[src/rtl/alu_seq_pkg.sv]
// rtl/alu_seq_pkg.sv - shared states, opcode and condition encodings for alu_exec_sequencer
package alu_seq_pkg;

  typedef enum logic [1:0] {
    S_IDLE = 2'd0,
    S_COND = 2'd1,
    S_EXEC = 2'd2,
    S_WB   = 2'd3
  } seq_state_t;

  localparam int FLAG_N = 3;
  localparam int FLAG_Z = 2;
  localparam int FLAG_C = 1;
  localparam int FLAG_V = 0;

  localparam logic [3:0] ARM_AND = 4'b0000;
  localparam logic [3:0] ARM_EOR = 4'b0001;
  localparam logic [3:0] ARM_SUB = 4'b0010;
  localparam logic [3:0] ARM_RSB = 4'b0011;
  localparam logic [3:0] ARM_ADD = 4'b0100;
  localparam logic [3:0] ARM_ADC = 4'b0101;
  localparam logic [3:0] ARM_SBC = 4'b0110;
  localparam logic [3:0] ARM_RSC = 4'b0111;
  localparam logic [3:0] ARM_TST = 4'b1000;
  localparam logic [3:0] ARM_TEQ = 4'b1001;
  localparam logic [3:0] ARM_CMP = 4'b1010;
  localparam logic [3:0] ARM_CMN = 4'b1011;
  localparam logic [3:0] ARM_ORR = 4'b1100;
  localparam logic [3:0] ARM_MOV = 4'b1101;
  localparam logic [3:0] ARM_BIC = 4'b1110;
  localparam logic [3:0] ARM_MVN = 4'b1111;

  localparam logic [4:0] ALU_OP_MOV = 5'b10000;

  localparam logic [3:0] COND_EQ = 4'b0000;
  localparam logic [3:0] COND_NE = 4'b0001;
  localparam logic [3:0] COND_CS = 4'b0010;
  localparam logic [3:0] COND_CC = 4'b0011;
  localparam logic [3:0] COND_MI = 4'b0100;
  localparam logic [3:0] COND_PL = 4'b0101;
  localparam logic [3:0] COND_VS = 4'b0110;
  localparam logic [3:0] COND_VC = 4'b0111;
  localparam logic [3:0] COND_HI = 4'b1000;
  localparam logic [3:0] COND_LS = 4'b1001;
  localparam logic [3:0] COND_GE = 4'b1010;
  localparam logic [3:0] COND_LT = 4'b1011;
  localparam logic [3:0] COND_GT = 4'b1100;
  localparam logic [3:0] COND_LE = 4'b1101;
  localparam logic [3:0] COND_AL = 4'b1110;
  localparam logic [3:0] COND_NV = 4'b1111;

  // Every ARM opcode maps straight through except MOV, which uses the ALU's B-bypass op.
  function automatic logic [4:0] map_alu_op(input logic [3:0] op);
    return (op == ARM_MOV) ? ALU_OP_MOV : {1'b0, op};
  endfunction

  // TST/TEQ/CMP/CMN occupy 10xx.
  function automatic logic is_compare(input logic [3:0] op);
    return (op[3:2] == 2'b10);
  endfunction

  // Arithmetic ops take all four flags from the ALU; logical ops keep V and use the shifter carry.
  function automatic logic is_arith(input logic [3:0] op);
    return (op inside {ARM_SUB, ARM_RSB, ARM_ADD, ARM_ADC, ARM_SBC, ARM_RSC, ARM_CMP, ARM_CMN});
  endfunction

endpackage

[src/rtl/arm_cond_eval.sv]
// rtl/arm_cond_eval.sv - ARM condition-field evaluation against NZCV flags
module arm_cond_eval
  import alu_seq_pkg::*;
(
  input  logic [3:0] cond_i,
  input  logic [3:0] flags_i,
  output logic       pass_o
);

  logic n, z, c, v;
  assign n = flags_i[FLAG_N];
  assign z = flags_i[FLAG_Z];
  assign c = flags_i[FLAG_C];
  assign v = flags_i[FLAG_V];

  // Decode the condition field; NV never passes.
  always_comb begin
    pass_o = 1'b0;
    case (cond_i)
      COND_EQ: pass_o = z;
      COND_NE: pass_o = !z;
      COND_CS: pass_o = c;
      COND_CC: pass_o = !c;
      COND_MI: pass_o = n;
      COND_PL: pass_o = !n;
      COND_VS: pass_o = v;
      COND_VC: pass_o = !v;
      COND_HI: pass_o = c && !z;
      COND_LS: pass_o = !c || z;
      COND_GE: pass_o = (n == v);
      COND_LT: pass_o = (n != v);
      COND_GT: pass_o = !z && (n == v);
      COND_LE: pass_o = z || (n != v);
      COND_AL: pass_o = 1'b1;
      default: pass_o = 1'b0;
    endcase
  end

endmodule

[src/rtl/alu_exec_sequencer.sv]
// rtl/alu_exec_sequencer.sv - sequences one ARM data-processing op through the ALU and owns CPSR
module alu_exec_sequencer
  import alu_seq_pkg::*;
#(
  parameter int DW = 32,
  parameter int RW = 4
) (
  input  logic          clk,
  input  logic          reset,
  input  logic          CMD_VALID,
  output logic          CMD_READY,
  input  logic [3:0]    CMD_COND,
  input  logic [3:0]    CMD_OPCODE,
  input  logic          CMD_S,
  input  logic [RW-1:0] CMD_RD,
  input  logic [DW-1:0] CMD_A,
  input  logic [DW-1:0] CMD_B,
  input  logic          CMD_SHIFT_C,
  output logic [DW-1:0] ALU_A,
  output logic [DW-1:0] ALU_B,
  output logic [4:0]    ALU_OP,
  output logic          ALU_S,
  output logic          ALU_OUT_EN,
  output logic [3:0]    ALU_FLAGS_IN,
  input  logic [DW-1:0] ALU_RESULT,
  input  logic [3:0]    ALU_FLAGS_OUT,
  output logic          RF_WE,
  output logic [RW-1:0] RF_WADDR,
  output logic [DW-1:0] RF_WDATA,
  output logic [3:0]    CPSR,
  output logic          DONE,
  output logic          SKIPPED
);

  seq_state_t    state_q, state_d;
  logic [3:0]    cpsr_q, cpsr_d;
  logic [3:0]    cond_q, op_q;
  logic          s_q, shc_q;
  logic [RW-1:0] rd_q;
  logic [DW-1:0] a_q, b_q;
  logic          cond_pass;

  arm_cond_eval u_cond (
    .cond_i  (cond_q),
    .flags_i (cpsr_q),
    .pass_o  (cond_pass)
  );

  // State and flags register.
  always_ff @(posedge clk or posedge reset) begin
    if (reset) begin
      state_q <= S_IDLE;
      cpsr_q  <= 4'b0000;
    end else begin
      state_q <= state_d;
      cpsr_q  <= cpsr_d;
    end
  end

  // Command capture on the accepting handshake edge.
  always_ff @(posedge clk or posedge reset) begin
    if (reset) begin
      cond_q <= '0;
      op_q   <= '0;
      s_q    <= 1'b0;
      shc_q  <= 1'b0;
      rd_q   <= '0;
      a_q    <= '0;
      b_q    <= '0;
    end else if (CMD_VALID && CMD_READY) begin
      cond_q <= CMD_COND;
      op_q   <= CMD_OPCODE;
      s_q    <= CMD_S;
      shc_q  <= CMD_SHIFT_C;
      rd_q   <= CMD_RD;
      a_q    <= CMD_A;
      b_q    <= CMD_B;
    end
  end

  assign CPSR         = cpsr_q;
  assign ALU_FLAGS_IN = cpsr_q;

  // Next-state, ALU drive, writeback and flag-update decode.
  always_comb begin
    state_d    = state_q;
    cpsr_d     = cpsr_q;
    CMD_READY  = 1'b0;
    ALU_A      = '0;
    ALU_B      = '0;
    ALU_OP     = '0;
    ALU_S      = 1'b0;
    ALU_OUT_EN = 1'b0;
    RF_WE      = 1'b0;
    RF_WADDR   = '0;
    RF_WDATA   = '0;
    DONE       = 1'b0;
    SKIPPED    = 1'b0;
    case (state_q)
      S_IDLE: begin
        CMD_READY = 1'b1;
        if (CMD_VALID) state_d = S_COND;
      end
      S_COND: begin
        if (cond_pass) begin
          state_d = S_EXEC;
        end else begin
          DONE    = 1'b1;
          SKIPPED = 1'b1;
          state_d = S_IDLE;
        end
      end
      S_EXEC: begin
        ALU_A      = a_q;
        ALU_B      = b_q;
        ALU_OP     = map_alu_op(op_q);
        ALU_S      = 1'b1;
        ALU_OUT_EN = 1'b1;
        state_d    = S_WB;
      end
      S_WB: begin
        ALU_A      = a_q;
        ALU_B      = b_q;
        ALU_OP     = map_alu_op(op_q);
        ALU_S      = 1'b1;
        ALU_OUT_EN = 1'b1;
        DONE       = 1'b1;
        if (!is_compare(op_q)) begin
          RF_WE    = 1'b1;
          RF_WADDR = rd_q;
          RF_WDATA = ALU_RESULT;
        end
        if (s_q || is_compare(op_q)) begin
          if (is_arith(op_q)) begin
            cpsr_d = ALU_FLAGS_OUT;
          end else begin
            cpsr_d = {ALU_FLAGS_OUT[FLAG_N], ALU_FLAGS_OUT[FLAG_Z], shc_q, cpsr_q[FLAG_V]};
          end
        end
        state_d = S_IDLE;
      end
      default: state_d = S_IDLE;
    endcase
  end

endmodule

[config.mk]
export PLATFORM = ihp-sg13g2
export DESIGN_NAME = alu_exec_sequencer
export DESIGN_NICKNAME = d
export VERILOG_FILES = /design/src/rtl/alu_seq_pkg.sv /design/src/rtl/arm_cond_eval.sv /design/src/rtl/alu_exec_sequencer.sv
export SDC_FILE = /design/constraint.sdc
export NUM_CORES = 1
export LEC_CHECK = 0
export BUFFER_PORTS_ARGS = -buffer_cell sg13g2_buf_1
export CORE_ASPECT_RATIO = 0.7
export CORE_MARGIN = 22
export CORE_UTILIZATION = 35
export CTS_CLUSTER_SIZE = 4
export DETAILED_ROUTE_END_ITERATION = 10
export PLACE_DENSITY = 0.75
export SLEW_MARGIN = 5
export SYNTH_ARGS = -nofsm -noshare
export SYNTH_HDL_FRONTEND = slang
export SYNTH_SLANG_ARGS = --single-unit
[constraint.sdc]
create_clock -name clk -period 3.9 [get_ports clk]
set_input_delay 0.39 -clock clk [delete_from_list [all_inputs] [get_ports clk]]
set_output_delay 0.39 -clock clk [all_outputs]
set_load 0.005 [all_outputs]
==> reports/qor.log, run 1 <==
[outcome] run status finished with violations
[outcome] failing checks fanout limit
[global_route] total routing usage reported by global routing 0.07287
[worst_setup_path] Crit path buffers/inverters 7
[route] vias after detailed routing 3297
[timing] Final WS setup 1.802 ns
[timing] worst slew margin relative to its limit 0.8574
[yosys] Synth area leader sg13g2_dfrbpq_1
[yosys] Seq cells post-synth 84
[placed_design] Post-Place Worst Slack 2.087 ns
[route] number of design rule violations left after detail routing 0
[global_route] total congestion overflow 0
[worst_setup_path] CP Launch Type flip-flop
[worst_setup_path] length in cells of the worst reg-to-reg path 7
[floorplanning] overall die area 35420 µm²
[yosys] top cell type's share of synthesized area 0.5697
[layout] area of the multi-input gates 2858 µm²
[layout] share of post-route cells with drive strength above 1 0.03226
[route] vias per cell 5.318
[worst_setup_path] critical path start-end classification reg2out
[clocking] number of sinks driven by the clock tree 84
[worst_setup_path] cells traversed along the worst timing path buf_1 -> buf_1 -> buf_1 -> buf_1 -> buf_1 -> buf_1 -> and2_1 -> buf_1
[yosys] number of warnings printed during yosys synthesis 1
[clocking] post-CTS setup buffer count 0
[placed_design] placer's final routability congestion estimate 0.6012
[placed_design] count of buffers inserted at the top-level ports 235
[clocking] clk buf depth 2
[clocking] H-tree Lvls 4
[route] initial drt markers 141
[worst_setup_path] Critical R2R Launch state_q[1]
[global_route] first-pass GRT wire length 28.20 mm
[timing] setup repair after global routing missed its margin false
[worst_setup_path] endpoint of the lowest-slack register-to-register path b_q[21]
[route] First-pass DRT Iterations 4
[placed_design] HPWL Detailed 16.48 mm
[timing] final count of pins violating max slew 0
[worst_setup_path] Largest stage delay, worst path 0.22 ns
[floorplanning] die boundary height 164.2 µm
[worst_setup_path] largest fanout of any net on the critical path 8
[floorplanning] number of tapcells 0
[worst_setup_path] slowest stage cell, crit path sg13g2_dfrbpq_1
[worst_hold_path] Hold/Removal Path Class in2reg
[layout] antenna fix cells 0
[layout] Filler Cells Inserted 1143
[global_route] number of antenna violations at the first check in global routing 0
[floorplanning] number of rows created at floorplan 31
[power_and_ir_drop] Lkg Pwr 710.8 nW
[global_route] pin count of the biggest net entering global routing 17
[yosys] Yosys cell types 25
[yosys] Area contributors post-synth sg13g2_dfrbpq_1 (57%), sg13g2_mux2_1 (21%), sg13g2_and2_1 (13%)
[worst_setup_path] flop2flop setup slack 2.22 ns
[floorplanning] number of I/O pins 236
[timing] worst clock skew 0.004076 ns
[global_route] vias in the first global route 3723
[clocking] number of hold buffers added after cts 0
[floorplanning] Initial Utilization 0.3597
[clocking] Clk pin slew, worst setup/hold paths 0.03 ns
[timing] max-fanout violation count 1
[floorplanning] area of the placeable core 20080 µm²
[layout] most frequent cells in the layout sg13g2_buf_1 (275), sg13g2_and2_1 (104), sg13g2_dfrbpq_1 (84)
[flow_run] # Max-Cap Violations 0
[timing] setup TNS 0 ns
[yosys] synthesized netlist cell count 342
[layout] Net count, final 727
[timing] total count of hold-check failures in the final report 0
[worst_setup_path] worst endpoint data arrival time 1.71 ns
[clocking] Num CTS Buffers 17
[route] post-route ant nets 0
[clocking] clock insertion delay at the later pin of the skew report 0.30 ns
[timing] shortest clock period the worst path allows after layout 2.098 ns
[clocking] Clock Root Buffer sg13g2_buf_8
[worst_setup_path] critical path data required time 3.51 ns
[clocking] TritonCTS clock tree built
[clocking] number of gates resized after CTS 0
[floorplanning] die width 215.7 µm
[yosys] post-synthesis instance area 7223 µm²
[power_and_ir_drop] power after layout 3.835 mW
[layout] Synth-to-Final Area Change 35.90%
[timing] Setup violations, final 0
[worst_hold_path] capture endpoint of the worst hold path state_q[0]
[timing] Max Clock Freq 476.7 MHz
[timing] final worst-path cycle share 0.5379
[layout] most common cell after layout, fill and taps aside sg13g2_buf_1
[yosys] share of the yosys chip area belonging to registers 0.5697
[worst_setup_path] most used cell, CP sg13g2_buf_1
[route] sum of routed wire length over all layers 19.22 mm
[route] wire length per cell 31.00 µm
[layout] flip-flop and latch area 4115 µm²
[worst_setup_path] family with the most delay on the worst path buffers and inverters
[yosys] post-synth net total 459
[worst_hold_path] worst hold stages 3
[yosys] mean post-synth cell area 21.12 µm²
[worst_setup_path] critical path capture point type output pin
[power_and_ir_drop] PwrDens 390.7 nW/µm²
[timing] transition at the pin with the smallest max-transition slack 0.3575 ns
[worst_hold_path] startpoint of the lowest-slack hold path CMD_VALID
[power_and_ir_drop] peak ir drop on the vdd network 5.331 mV
==> Yosys cell counts <==
| master | n |
|---|---|
| sg13g2_nand2_1 | 4 |
| sg13g2_buf_1 | 19 |
| sg13g2_a21oi_1 | 5 |
| sg13g2_inv_1 | 6 |
| sg13g2_nor2_1 | 6 |
| sg13g2_or3_1 | 1 |
| sg13g2_a22oi_1 | 1 |
| sg13g2_buf_2 | 4 |
| sg13g2_nor2b_1 | 5 |
| sg13g2_and2_1 | 104 |
| sg13g2_a221oi_1 | 1 |
| sg13g2_mux2_2 | 1 |
| sg13g2_nor3_2 | 1 |
| sg13g2_buf_4 | 3 |
| sg13g2_nand3b_1 | 2 |
| sg13g2_nor4_2 | 1 |
| sg13g2_o21ai_1 | 3 |
| sg13g2_nand2b_1 | 1 |
| sg13g2_dfrbpq_1 | 84 |
| sg13g2_and4_1 | 1 |
| sg13g2_nor4_1 | 3 |
| sg13g2_mux2_1 | 83 |
| sg13g2_xnor2_1 | 1 |
| sg13g2_and3_1 | 1 |
| sg13g2_a21o_1 | 1 |
==> worst register-to-register path, stage delays in order, from the launching register on <==
cell	delay (ns)
sg13g2_dfrbpq_1	0.22
sg13g2_buf_1	0.18
sg13g2_nor2_1	0.09
sg13g2_nand2_1	0.13
sg13g2_buf_1	0.21
sg13g2_buf_1	0.25
sg13g2_buf_1	0.26
sg13g2_mux2_1	0.22
==> where the power goes <==
group	internal (mW)	switching, mW
clock network	0.622	0.281
registers	1.76	0.184
logic	0.569	0.422
==> state kept, by name (all words and copies together), names as in the netlist <==
signal	cells
state_q	2
s_q	1
ALU_FLAGS_IN	4
shc_q	1
rd_q	4
cond_q	4
a_q	32
op_q	4
b_q	32
==> cell families after synthesis <==
group | Yosys count | share of synthesized area
XOR/XNOR | 1 | 0.002010
flip-flops | 84 | 0.5697
buffers and inverters | 32 | 0.03466
AND/OR/NAND/NOR | 130 | 0.1670
multiplexers | 84 | 0.2113
AO/OA/AOI/OAI | 11 | 0.01532
==> routing by layer <==
layer   routed length, µm  global-route usage  vias up
Metal1                  -                   -     1747
Metal2               9213              0.1632     1522
Metal3               9908              0.1314       28
Metal4                101                   0        0
Metal5                  0                   0        -
==> layout make-up <==
class                   instances  share of cell area
multi-input cells             226              0.2911
clock inverters                12            0.006654
flip-flops and latches         84              0.4192
repair buffers                275              0.2033
clock buffers                  17             0.07634
inverters                       6            0.003327
==> how the worst max path moves through the flow <==
stage	from	endpoint	slack, ns	cells after the start
6_report	state_q[1]	ALU_A[24]	1.80	8
3_3_place_gp	state_q[1]	ALU_A[29]	2.18	8
5_1_grt	state_q[1]	ALU_A[24]	1.64	8
3_5_place_dp	state_q[1]	ALU_A[24]	2.09	8
4_1_cts	state_q[1]	ALU_A[24]	1.77	8
2_1_floorplan	reset	ALU_FLAGS_IN[0]	1.85	1
==> stage by stage <==
| step | utilization | area, µm² | std cells | hold slack (ns) |
|---|---|---|---|---|
| floorplan | - | 7223 | 342 | 0.2681 |
| detailed placement | 0.4483 | 9001 | 591 | 0.3087 |
| global placement | 0.4483 | 9001 | 591 | 0.3077 |
| global route | 0.4888 | 9816 | 620 | 0.2577 |
| finish | 0.4888 | 9816 | 620 | 0.2773 |
| CTS | 0.4888 | 9816 | 620 | 0.2524 |
No activity file was read; power rests on OpenSTA's default activity.
==> run 2: changes to the inputs <==
Clock period 3.9 ns to 2.18 ns, I/O delays scaled along.
==> reports/qor.log, run 2 (synthesis results as in run 1) <==
[route] Metal4 wirelength from detailed routing 184 µm [+82%]
[worst_setup_path] length in cells of the worst reg-to-reg path 7 [unchanged]
[clocking] number of gates resized after CTS 0 [unchanged]
[worst_setup_path] endpoint of the lowest-slack register-to-register path a_q[19]
[worst_setup_path] cells traversed along the worst timing path buf_1 -> buf_1 -> buf_1 -> buf_1 -> buf_1 -> and2_1 -> buf_1
[worst_setup_path] Critical R2R Launch state_q[1]
[timing] worst slew margin relative to its limit 0.8669 [+0.009489]
[global_route] total congestion overflow 0 [unchanged]
[global_route] vias in the first global route 3817 [+2.5%]
[route] initial drt markers 101 [-28%]
[global_route] first-pass GRT wire length 28.92 mm [+2.5%]
[flow_run] # Max-Cap Violations 0 [unchanged]
[clocking] Num CTS Buffers 17 [unchanged]
[route] First-pass DRT Iterations 4 [unchanged]
[floorplanning] die boundary height 164.2 µm [unchanged]
[worst_setup_path] critical path capture point type output pin
[clocking] number of hold buffers added after cts 0 [unchanged]
[clocking] number of sinks driven by the clock tree 84 [unchanged]
[worst_setup_path] beginning of the critical path state_q[1]
[placed_design] count of buffers inserted at the top-level ports 235 [unchanged]
[layout] antenna fix cells 0 [unchanged]
[clocking] post-CTS setup buffer count 0 [unchanged]
[floorplanning] Initial Utilization 0.3597 [unchanged]
[global_route] pin count of the biggest net entering global routing 17 [unchanged]
[clocking] Clock Root Buffer sg13g2_buf_8
[floorplanning] die width 215.7 µm [unchanged]
[floorplanning] area of the placeable core 20080 µm² [unchanged]
[layout] most common cell after layout, fill and taps aside sg13g2_buf_1
[worst_hold_path] Hold/Removal Path Class in2reg
[layout] Net count, final 729 [+0.28%]
[power_and_ir_drop] power after layout 6.889 mW [+80%]
[worst_setup_path] end point of the critical path ALU_A[29]
[global_route] number of antenna violations at the first check in global routing 0 [unchanged]
[timing] shortest clock period the worst path allows after layout 1.807 ns
[worst_setup_path] worst endpoint data arrival time 1.59 ns [-0.12 ns]
[timing] setup repair after global routing missed its margin false
[clocking] clk buf depth 2 [unchanged]
[timing] transition at the pin with the smallest max-transition slack 0.3337 ns [-0.02379 ns]
[worst_setup_path] largest fanout of any net on the critical path 8 [unchanged]
[layout] share of post-route cells with drive strength above 1 0.03698 [+0.004719]
[worst_setup_path] family with the most delay on the worst path buffers and inverters
[route] vias per cell 5.315 [about the same]
[clocking] TritonCTS clock tree built
[placed_design] HPWL Detailed 17.03 mm [+3.3%]
[clocking] Clk pin slew, worst setup/hold paths 0.03 ns [about the same]
[route] vias after detailed routing 3306 [+0.27%]
[layout] area of the multi-input gates 2858 µm² [unchanged]
[worst_setup_path] Crit path buffers/inverters 6 [-1]
[worst_setup_path] most used cell, CP sg13g2_buf_1
[clocking] H-tree Lvls 4 [unchanged]
[power_and_ir_drop] Lkg Pwr 702.9 nW [-1.1%]
[timing] max-fanout violation count 1 [unchanged]
[outcome] run status finished with violations
[worst_setup_path] flop2flop setup slack 0.66 ns [-1.56 ns]
[floorplanning] number of I/O pins 236 [unchanged]
[power_and_ir_drop] peak ir drop on the vdd network 4.573 mV [-14%]
[route] Routed Metal2 length 9.435 mm [+2.4%]
[outcome] failing checks fanout limit
[layout] Synth-to-Final Area Change 36.17%
[worst_setup_path] number of stages on the worst setup path 7 [-1]
[layout] largest registers ranked by flip-flop count a_q x32, b_q x32
[route] sum of routed wire length over all layers 19.78 mm [+2.9%]
[timing] final count of pins violating max slew 0 [unchanged]
[floorplanning] number of rows created at floorplan 31 [unchanged]
[timing] setup TNS 0 ns [unchanged]
[timing] Setup violations, final 0 [unchanged]
[worst_setup_path] Largest stage delay, worst path 0.25 ns [+0.03 ns]
[timing] Max Clock Freq 553.3 MHz
[layout] Filler Cells Inserted 1177 [+3.0%]
[worst_setup_path] slowest stage cell, crit path sg13g2_dfrbpq_1
[timing] worst clock skew 0.008358 ns [+0.004282 ns]
[floorplanning] overall die area 35420 µm² [unchanged]
[worst_setup_path] CP Launch Type flip-flop
[timing] final worst-path cycle share 0.8291
[route] wire length per cell 31.80 µm [+2.6%]
[route] number of design rule violations left after detail routing 0 [unchanged]
[floorplanning] number of tapcells 0 [unchanged]
[layout] most frequent cells in the layout sg13g2_buf_1 (274), sg13g2_and2_1 (104), sg13g2_dfrbpq_1 (84)
[route] post-route ant nets 0 [unchanged]
[layout] flip-flop and latch area 4115 µm² [unchanged]
[timing] total count of hold-check failures in the final report 0 [unchanged]
[worst_setup_path] critical path start-end classification reg2out
[route] Metal3 Routed Length 10.16 mm [+2.6%]
[power_and_ir_drop] PwrDens 700.4 nW/µm² [+79%]
[placed_design] placer's final routability congestion estimate 0.6089 [+1.3%]
[global_route] total routing usage reported by global routing 0.07508 [+0.002208]
[worst_setup_path] critical path data required time 1.96 ns [-1.55 ns]
[clocking] clock insertion delay at the later pin of the skew report 0.30 ns [about the same]
## run 2: layer usage
layer | part of all wire | global-route usage | vias to the layer above
Metal3 | 0.51 | 0.1338 | 34
Metal4 | 0.0093 | 0.0001281 | 0
Metal1 | - | - | 1752
Metal5 | 0 | 0 | -
Metal2 | 0.48 | 0.1700 | 1520
## run 2: how the worst min path moves through the flow
stage / startpoint / end / slack, ns / cells past startpoint
finish: CMD_B[2] / b_q[2] / 0.11 / 2
CTS: CMD_A[26] / a_q[26] / 0.09 / 2
floorplan: state_q[0] / state_q[0] / 0.27 / 1
global placement: state_q[0] / state_q[0] / 0.30 / 1
global route: CMD_B[2] / b_q[2] / 0.08 / 2
detailed placement: state_q[0] / state_q[0] / 0.30 / 1
## run 2: power by group
part / internal (mW) / switching, mW
Combinational: 1.02 / 0.760
Clock: 1.11 / 0.502
Sequential: 3.14 / 0.351
## run 2: area by class of cell
class | count | share of cell area
repair buffers | 277 | 0.2049
flip-flops and latches | 84 | 0.4184
clock inverters | 12 | 0.006641
clock buffers | 17 | 0.07619
multi-input cells | 226 | 0.2905
inverters | 6 | 0.003320
## run 2: metrics by stage
step / util / std cells / area, µm² / worst slack (ns) / hold slack (ns)
after detailed placement: 0.4493 / 593 / 9021 / 0.6568 / 0.3004
after global placement: 0.4493 / 593 / 9021 / 0.7551 / 0.2975
after floorplan: - / 342 / 7223 / 0.2995 / 0.2681
final: 0.4898 / 622 / 9836 / 0.3726 / 0.1076
after CTS: 0.4898 / 622 / 9836 / 0.3383 / 0.08924
after global routing: 0.4898 / 622 / 9836 / 0.1895 / 0.07836
==> run 3: changes to the inputs <==
Settings changed: ABC_AREA from default to 1, PLACE_DENSITY 0.75 to 0.74.
Clock period 2.18 ns to 1.73 ns, I/O delays scaled along.
==> reports/qor.log, run 3 <==
[route] initial drt markers 87 [-14%]
[route] sum of routed wire length over all layers 18.73 mm [-5.3%]
[clocking] post-CTS setup buffer count 0 [unchanged]
[worst_setup_path] slowest stage cell, crit path sg13g2_dfrbpq_1
[placed_design] Placed Instances 705 [+19%]
[clocking] clock insertion delay at the later pin of the skew report 0.29 ns [about the same]
[timing] total count of hold-check failures in the final report 0 [unchanged]
[worst_setup_path] critical path data required time 1.56 ns [-0.40 ns]
[outcome] failing checks fanout limit
[yosys] cell with the most instances after synthesis sg13g2_dfrbpq_1
[global_route] pin count of the biggest net entering global routing 17 [unchanged]
[worst_setup_path] CP Launch Type flip-flop
[yosys] synthesized netlist cell count 447 [+31%]
[worst_setup_path] Crit path buffers/inverters 6 [unchanged]
[layout] Filler Cells Inserted 1358 [+15%]
[layout] antenna fix cells 0 [unchanged]
[worst_setup_path] most used cell, CP sg13g2_buf_1
[power_and_ir_drop] Clock power frac 0.231 [-0.004]
[layout] most common cell after layout, fill and taps aside sg13g2_buf_1
[global_route] vias in the first global route 4027 [+5.5%]
[floorplanning] number of rows created at floorplan 33 [+6.5%]
[floorplanning] number of I/O pins 236 [unchanged]
[yosys] Synth area leader sg13g2_dfrbpq_1
[clocking] Clock Root Buffer sg13g2_buf_8
[floorplanning] die width 223.7 µm [+3.7%]
[yosys] ranking of synthesized cells by instance count sg13g2_dfrbpq_1 (84), sg13g2_inv_1 (82), sg13g2_nand2_1 (77)
[clocking] number of hold buffers added after cts 0 [unchanged]
[route] post-route ant nets 0 [unchanged]
[placed_design] count of buffers inserted at the top-level ports 235 [unchanged]
[yosys] Seq cells post-synth 84 [unchanged]
[floorplanning] area of the placeable core 22390 µm² [+12%]
[global_route] first-pass GRT wire length 28.19 mm [-2.5%]
[layout] share of post-route cells with drive strength above 1 0.05450 [+0.01752]
[worst_setup_path] family with the most delay on the worst path buffers and inverters
[worst_setup_path] critical path start-end classification reg2out
[layout] core utilization of the finished layout 0.4563 [-0.03351]
[flow_run] # Max-Cap Violations 0 [unchanged]
[layout] Net count, final 841 [+15%]
[timing] Max Clock Freq 656.1 MHz
[layout] most frequent cells in the layout sg13g2_buf_1 (280), sg13g2_inv_1 (93), sg13g2_dfrbpq_1 (84)
[clocking] clk buf depth 2 [unchanged]
[yosys] post-synthesis instance area 7914 µm² [+9.6%]
[timing] final count of pins violating max slew 0 [unchanged]
[yosys] number of warnings printed during yosys synthesis 1 [unchanged]
[worst_setup_path] critical path capture point type output pin
[timing] final worst-path cycle share 0.8811
[power_and_ir_drop] peak ir drop on the vdd network 9.391 mV [+110%]
[yosys] mean post-synth cell area 17.71 µm² [-16%]
[timing] worst clock skew 0.001916 ns [-0.006442 ns]
[power_and_ir_drop] internal power contribution 6.587 mW [+25%]
[worst_setup_path] largest fanout of any net on the critical path 8 [unchanged]
[worst_setup_path] worst endpoint data arrival time 1.35 ns [-0.24 ns]
[worst_hold_path] Hold/Removal Path Class in2reg
[clocking] Clk pin slew, worst setup/hold paths 0.03 ns [about the same]
[placed_design] placer's final routability congestion estimate 0.5912 [-2.9%]
[yosys] top cell type's share of synthesized area 0.5199 [-0.04976]
[yosys] post-synth net total 564 [+23%]
[timing] setup repair after global routing missed its margin false
[power_and_ir_drop] share of total power consumed by net switching 0.2503 [+0.01617]
[timing] setup TNS 0 ns [unchanged]
[yosys] Yosys cell types 24 [-4.0%]
[floorplanning] die boundary height 169.8 µm [+3.4%]
[power_and_ir_drop] net switching component of the power 2.199 mW [+36%]
[route] number of design rule violations left after detail routing 0 [unchanged]
[power_and_ir_drop] PwrDens 859.8 nW/µm² [+23%]
[outcome] run status finished with violations
[worst_setup_path] Largest stage delay, worst path 0.25 ns [about the same]
[clocking] TritonCTS clock tree built
[timing] worst slew margin relative to its limit 0.8728 [+0.005883]
[layout] Cell Count, Final, Fillers Out 734 [+18%]
[timing] max-fanout violation count 1 [unchanged]
[clocking] Num CTS Buffers 17 [unchanged]
[layout] Synth-to-Final Area Change 29.12%
[timing] Setup violations, final 0 [unchanged]
[power_and_ir_drop] combinational fraction of design power 0.277 [+0.019]
[route] vias per cell 4.935 [-7.2%]
[clocking] H-tree Lvls 4 [unchanged]
[floorplanning] overall die area 37990 µm² [+7.3%]
[power_and_ir_drop] Lkg Pwr 821.8 nW [+17%]
[timing] shortest clock period the worst path allows after layout 1.524 ns
[placed_design] HPWL Detailed 15.96 mm [-6.3%]
[worst_setup_path] cells traversed along the worst timing path buf_2 -> buf_1 -> buf_1 -> buf_1 -> nand2_1 -> inv_1 -> buf_1
[route] First-pass DRT Iterations 5 [+1]
[floorplanning] number of tapcells 0 [unchanged]
[timing] transition at the pin with the smallest max-transition slack 0.3190 ns [-0.01475 ns]
[clocking] number of sinks driven by the clock tree 84 [unchanged]
[global_route] number of antenna violations at the first check in global routing 0 [unchanged]
[route] wire length per cell 25.52 µm [-20%]
[layout] largest registers ranked by flip-flop count a_q x32, b_q x32
[global_route] total routing usage reported by global routing 0.06629 [-0.008782]
[yosys] share of the yosys chip area belonging to registers 0.5199 [-0.04976]
[clocking] number of gates resized after CTS 0 [unchanged]
[route] vias after detailed routing 3622 [+9.6%]
[global_route] total congestion overflow 0 [unchanged]
[yosys] dominant register cell in the synthesized netlist sg13g2_dfrbpq_1
[yosys] Area contributors post-synth sg13g2_dfrbpq_1 (52%), sg13g2_mux2_1 (15%), sg13g2_nand2_1 (7.1%)
[power_and_ir_drop] part of the total power dissipated in sequential elements 0.492 [-0.015]
[floorplanning] Initial Utilization 0.3534 [-0.006291]
## run 3: cell types whose count changed in the layout (fill, tap and decap cells not counted), sizes merged, moves of 14 or more
cell   change
a21oi     +14
and2     -103
inv       +82
nor2b     +29
mux2      -17
nand2     +81
nor2      +20
## run 3: worst register-to-register path, stage by stage (launching register included)
cell and delay (ns):
sg13g2_dfrbpq_1 0.25, sg13g2_nor2_2 0.09, sg13g2_nand2_2 0.09, sg13g2_buf_1 0.20
sg13g2_buf_1 0.25, sg13g2_mux2_1 0.21
## run 3: power by group through the flow
stage | Sequential [mW] | Clock (mW) | Combinational, mW
after global placement | 4.35 | 0 | 2.45
after floorplan | 4.22 | 0 | 1.90
after CTS | 4.33 | 2.07 | 2.50
after global routing | 4.41 | 2.14 | 2.77
final | 4.32 | 2.03 | 2.44
after detailed placement | 4.34 | 0 | 2.49
## run 3: routing by layer
metal   global-route usage  vias up  routed length, µm
Metal1                   -     1984                  -
Metal2              0.1575     1613              10090
Metal3              0.1130       25               8547
Metal4                   0        0                 89
Metal5                   0        -                  0
## run 3: per-stage QoR
| step | setup slack [ns] | hold slack [ns] | cell area (µm²) | power, mW |
|---|---|---|---|---|
| 2_1_floorplan | 0.6172 | 0.2691 | 7916 | 6.124 |
| 3_3_place_gp | 0.5224 | 0.2831 | 9402 | 6.800 |
| 3_5_place_dp | 0.4553 | 0.2857 | 9402 | 6.829 |
| 4_1_cts | 0.1284 | 0.03776 | 10220 | 8.899 |
| 5_1_grt | 0.03909 | 0.03928 | 10220 | 9.314 |
| 6_report | 0.2058 | 0.05738 | 10220 | 8.786 |
## run 3: final cells by class
class                   instances  area [µm²]  share of cell area
multi-input cells             249        2711              0.2653
inverters                      88       509.8             0.04989
clock buffers                  17       749.3             0.07333
repair buffers                284        2068              0.2024
flip-flops and latches         84        4115              0.4027
clock inverters                12       65.32            0.006392
## run 3: cells by family (layout without fill, tap and decap cells)
logic type             after synthesis  count (layout)  share of synthesized area
AO/OA/AOI/OAI                       24              24                    0.02751
buffers and inverters              114             401                     0.1376
flip-flops                          84              84                     0.5199
multiplexers                        67              67                     0.1536
AND/OR/NAND/NOR                    158             158                     0.1614
## run 3: worst paths after layout
check | depth (start not counted) | startpoint | end | slack [ns]
min in group asynchronous | 2 | reset | b_q[23] | 0.13
setup reg to reg | 5 | state_q[1] | a_q[17] | 0.53
hold / removal | 3 | CMD_COND[3] | cond_q[3] | 0.06
hold reg to reg | 2 | rd_q[3] | rd_q[3] | 0.29
max in group asynchronous | 4 | reset | b_q[26] | 1.15
setup / recovery | 7 | state_q[1] | ALU_B[21] | 0.21
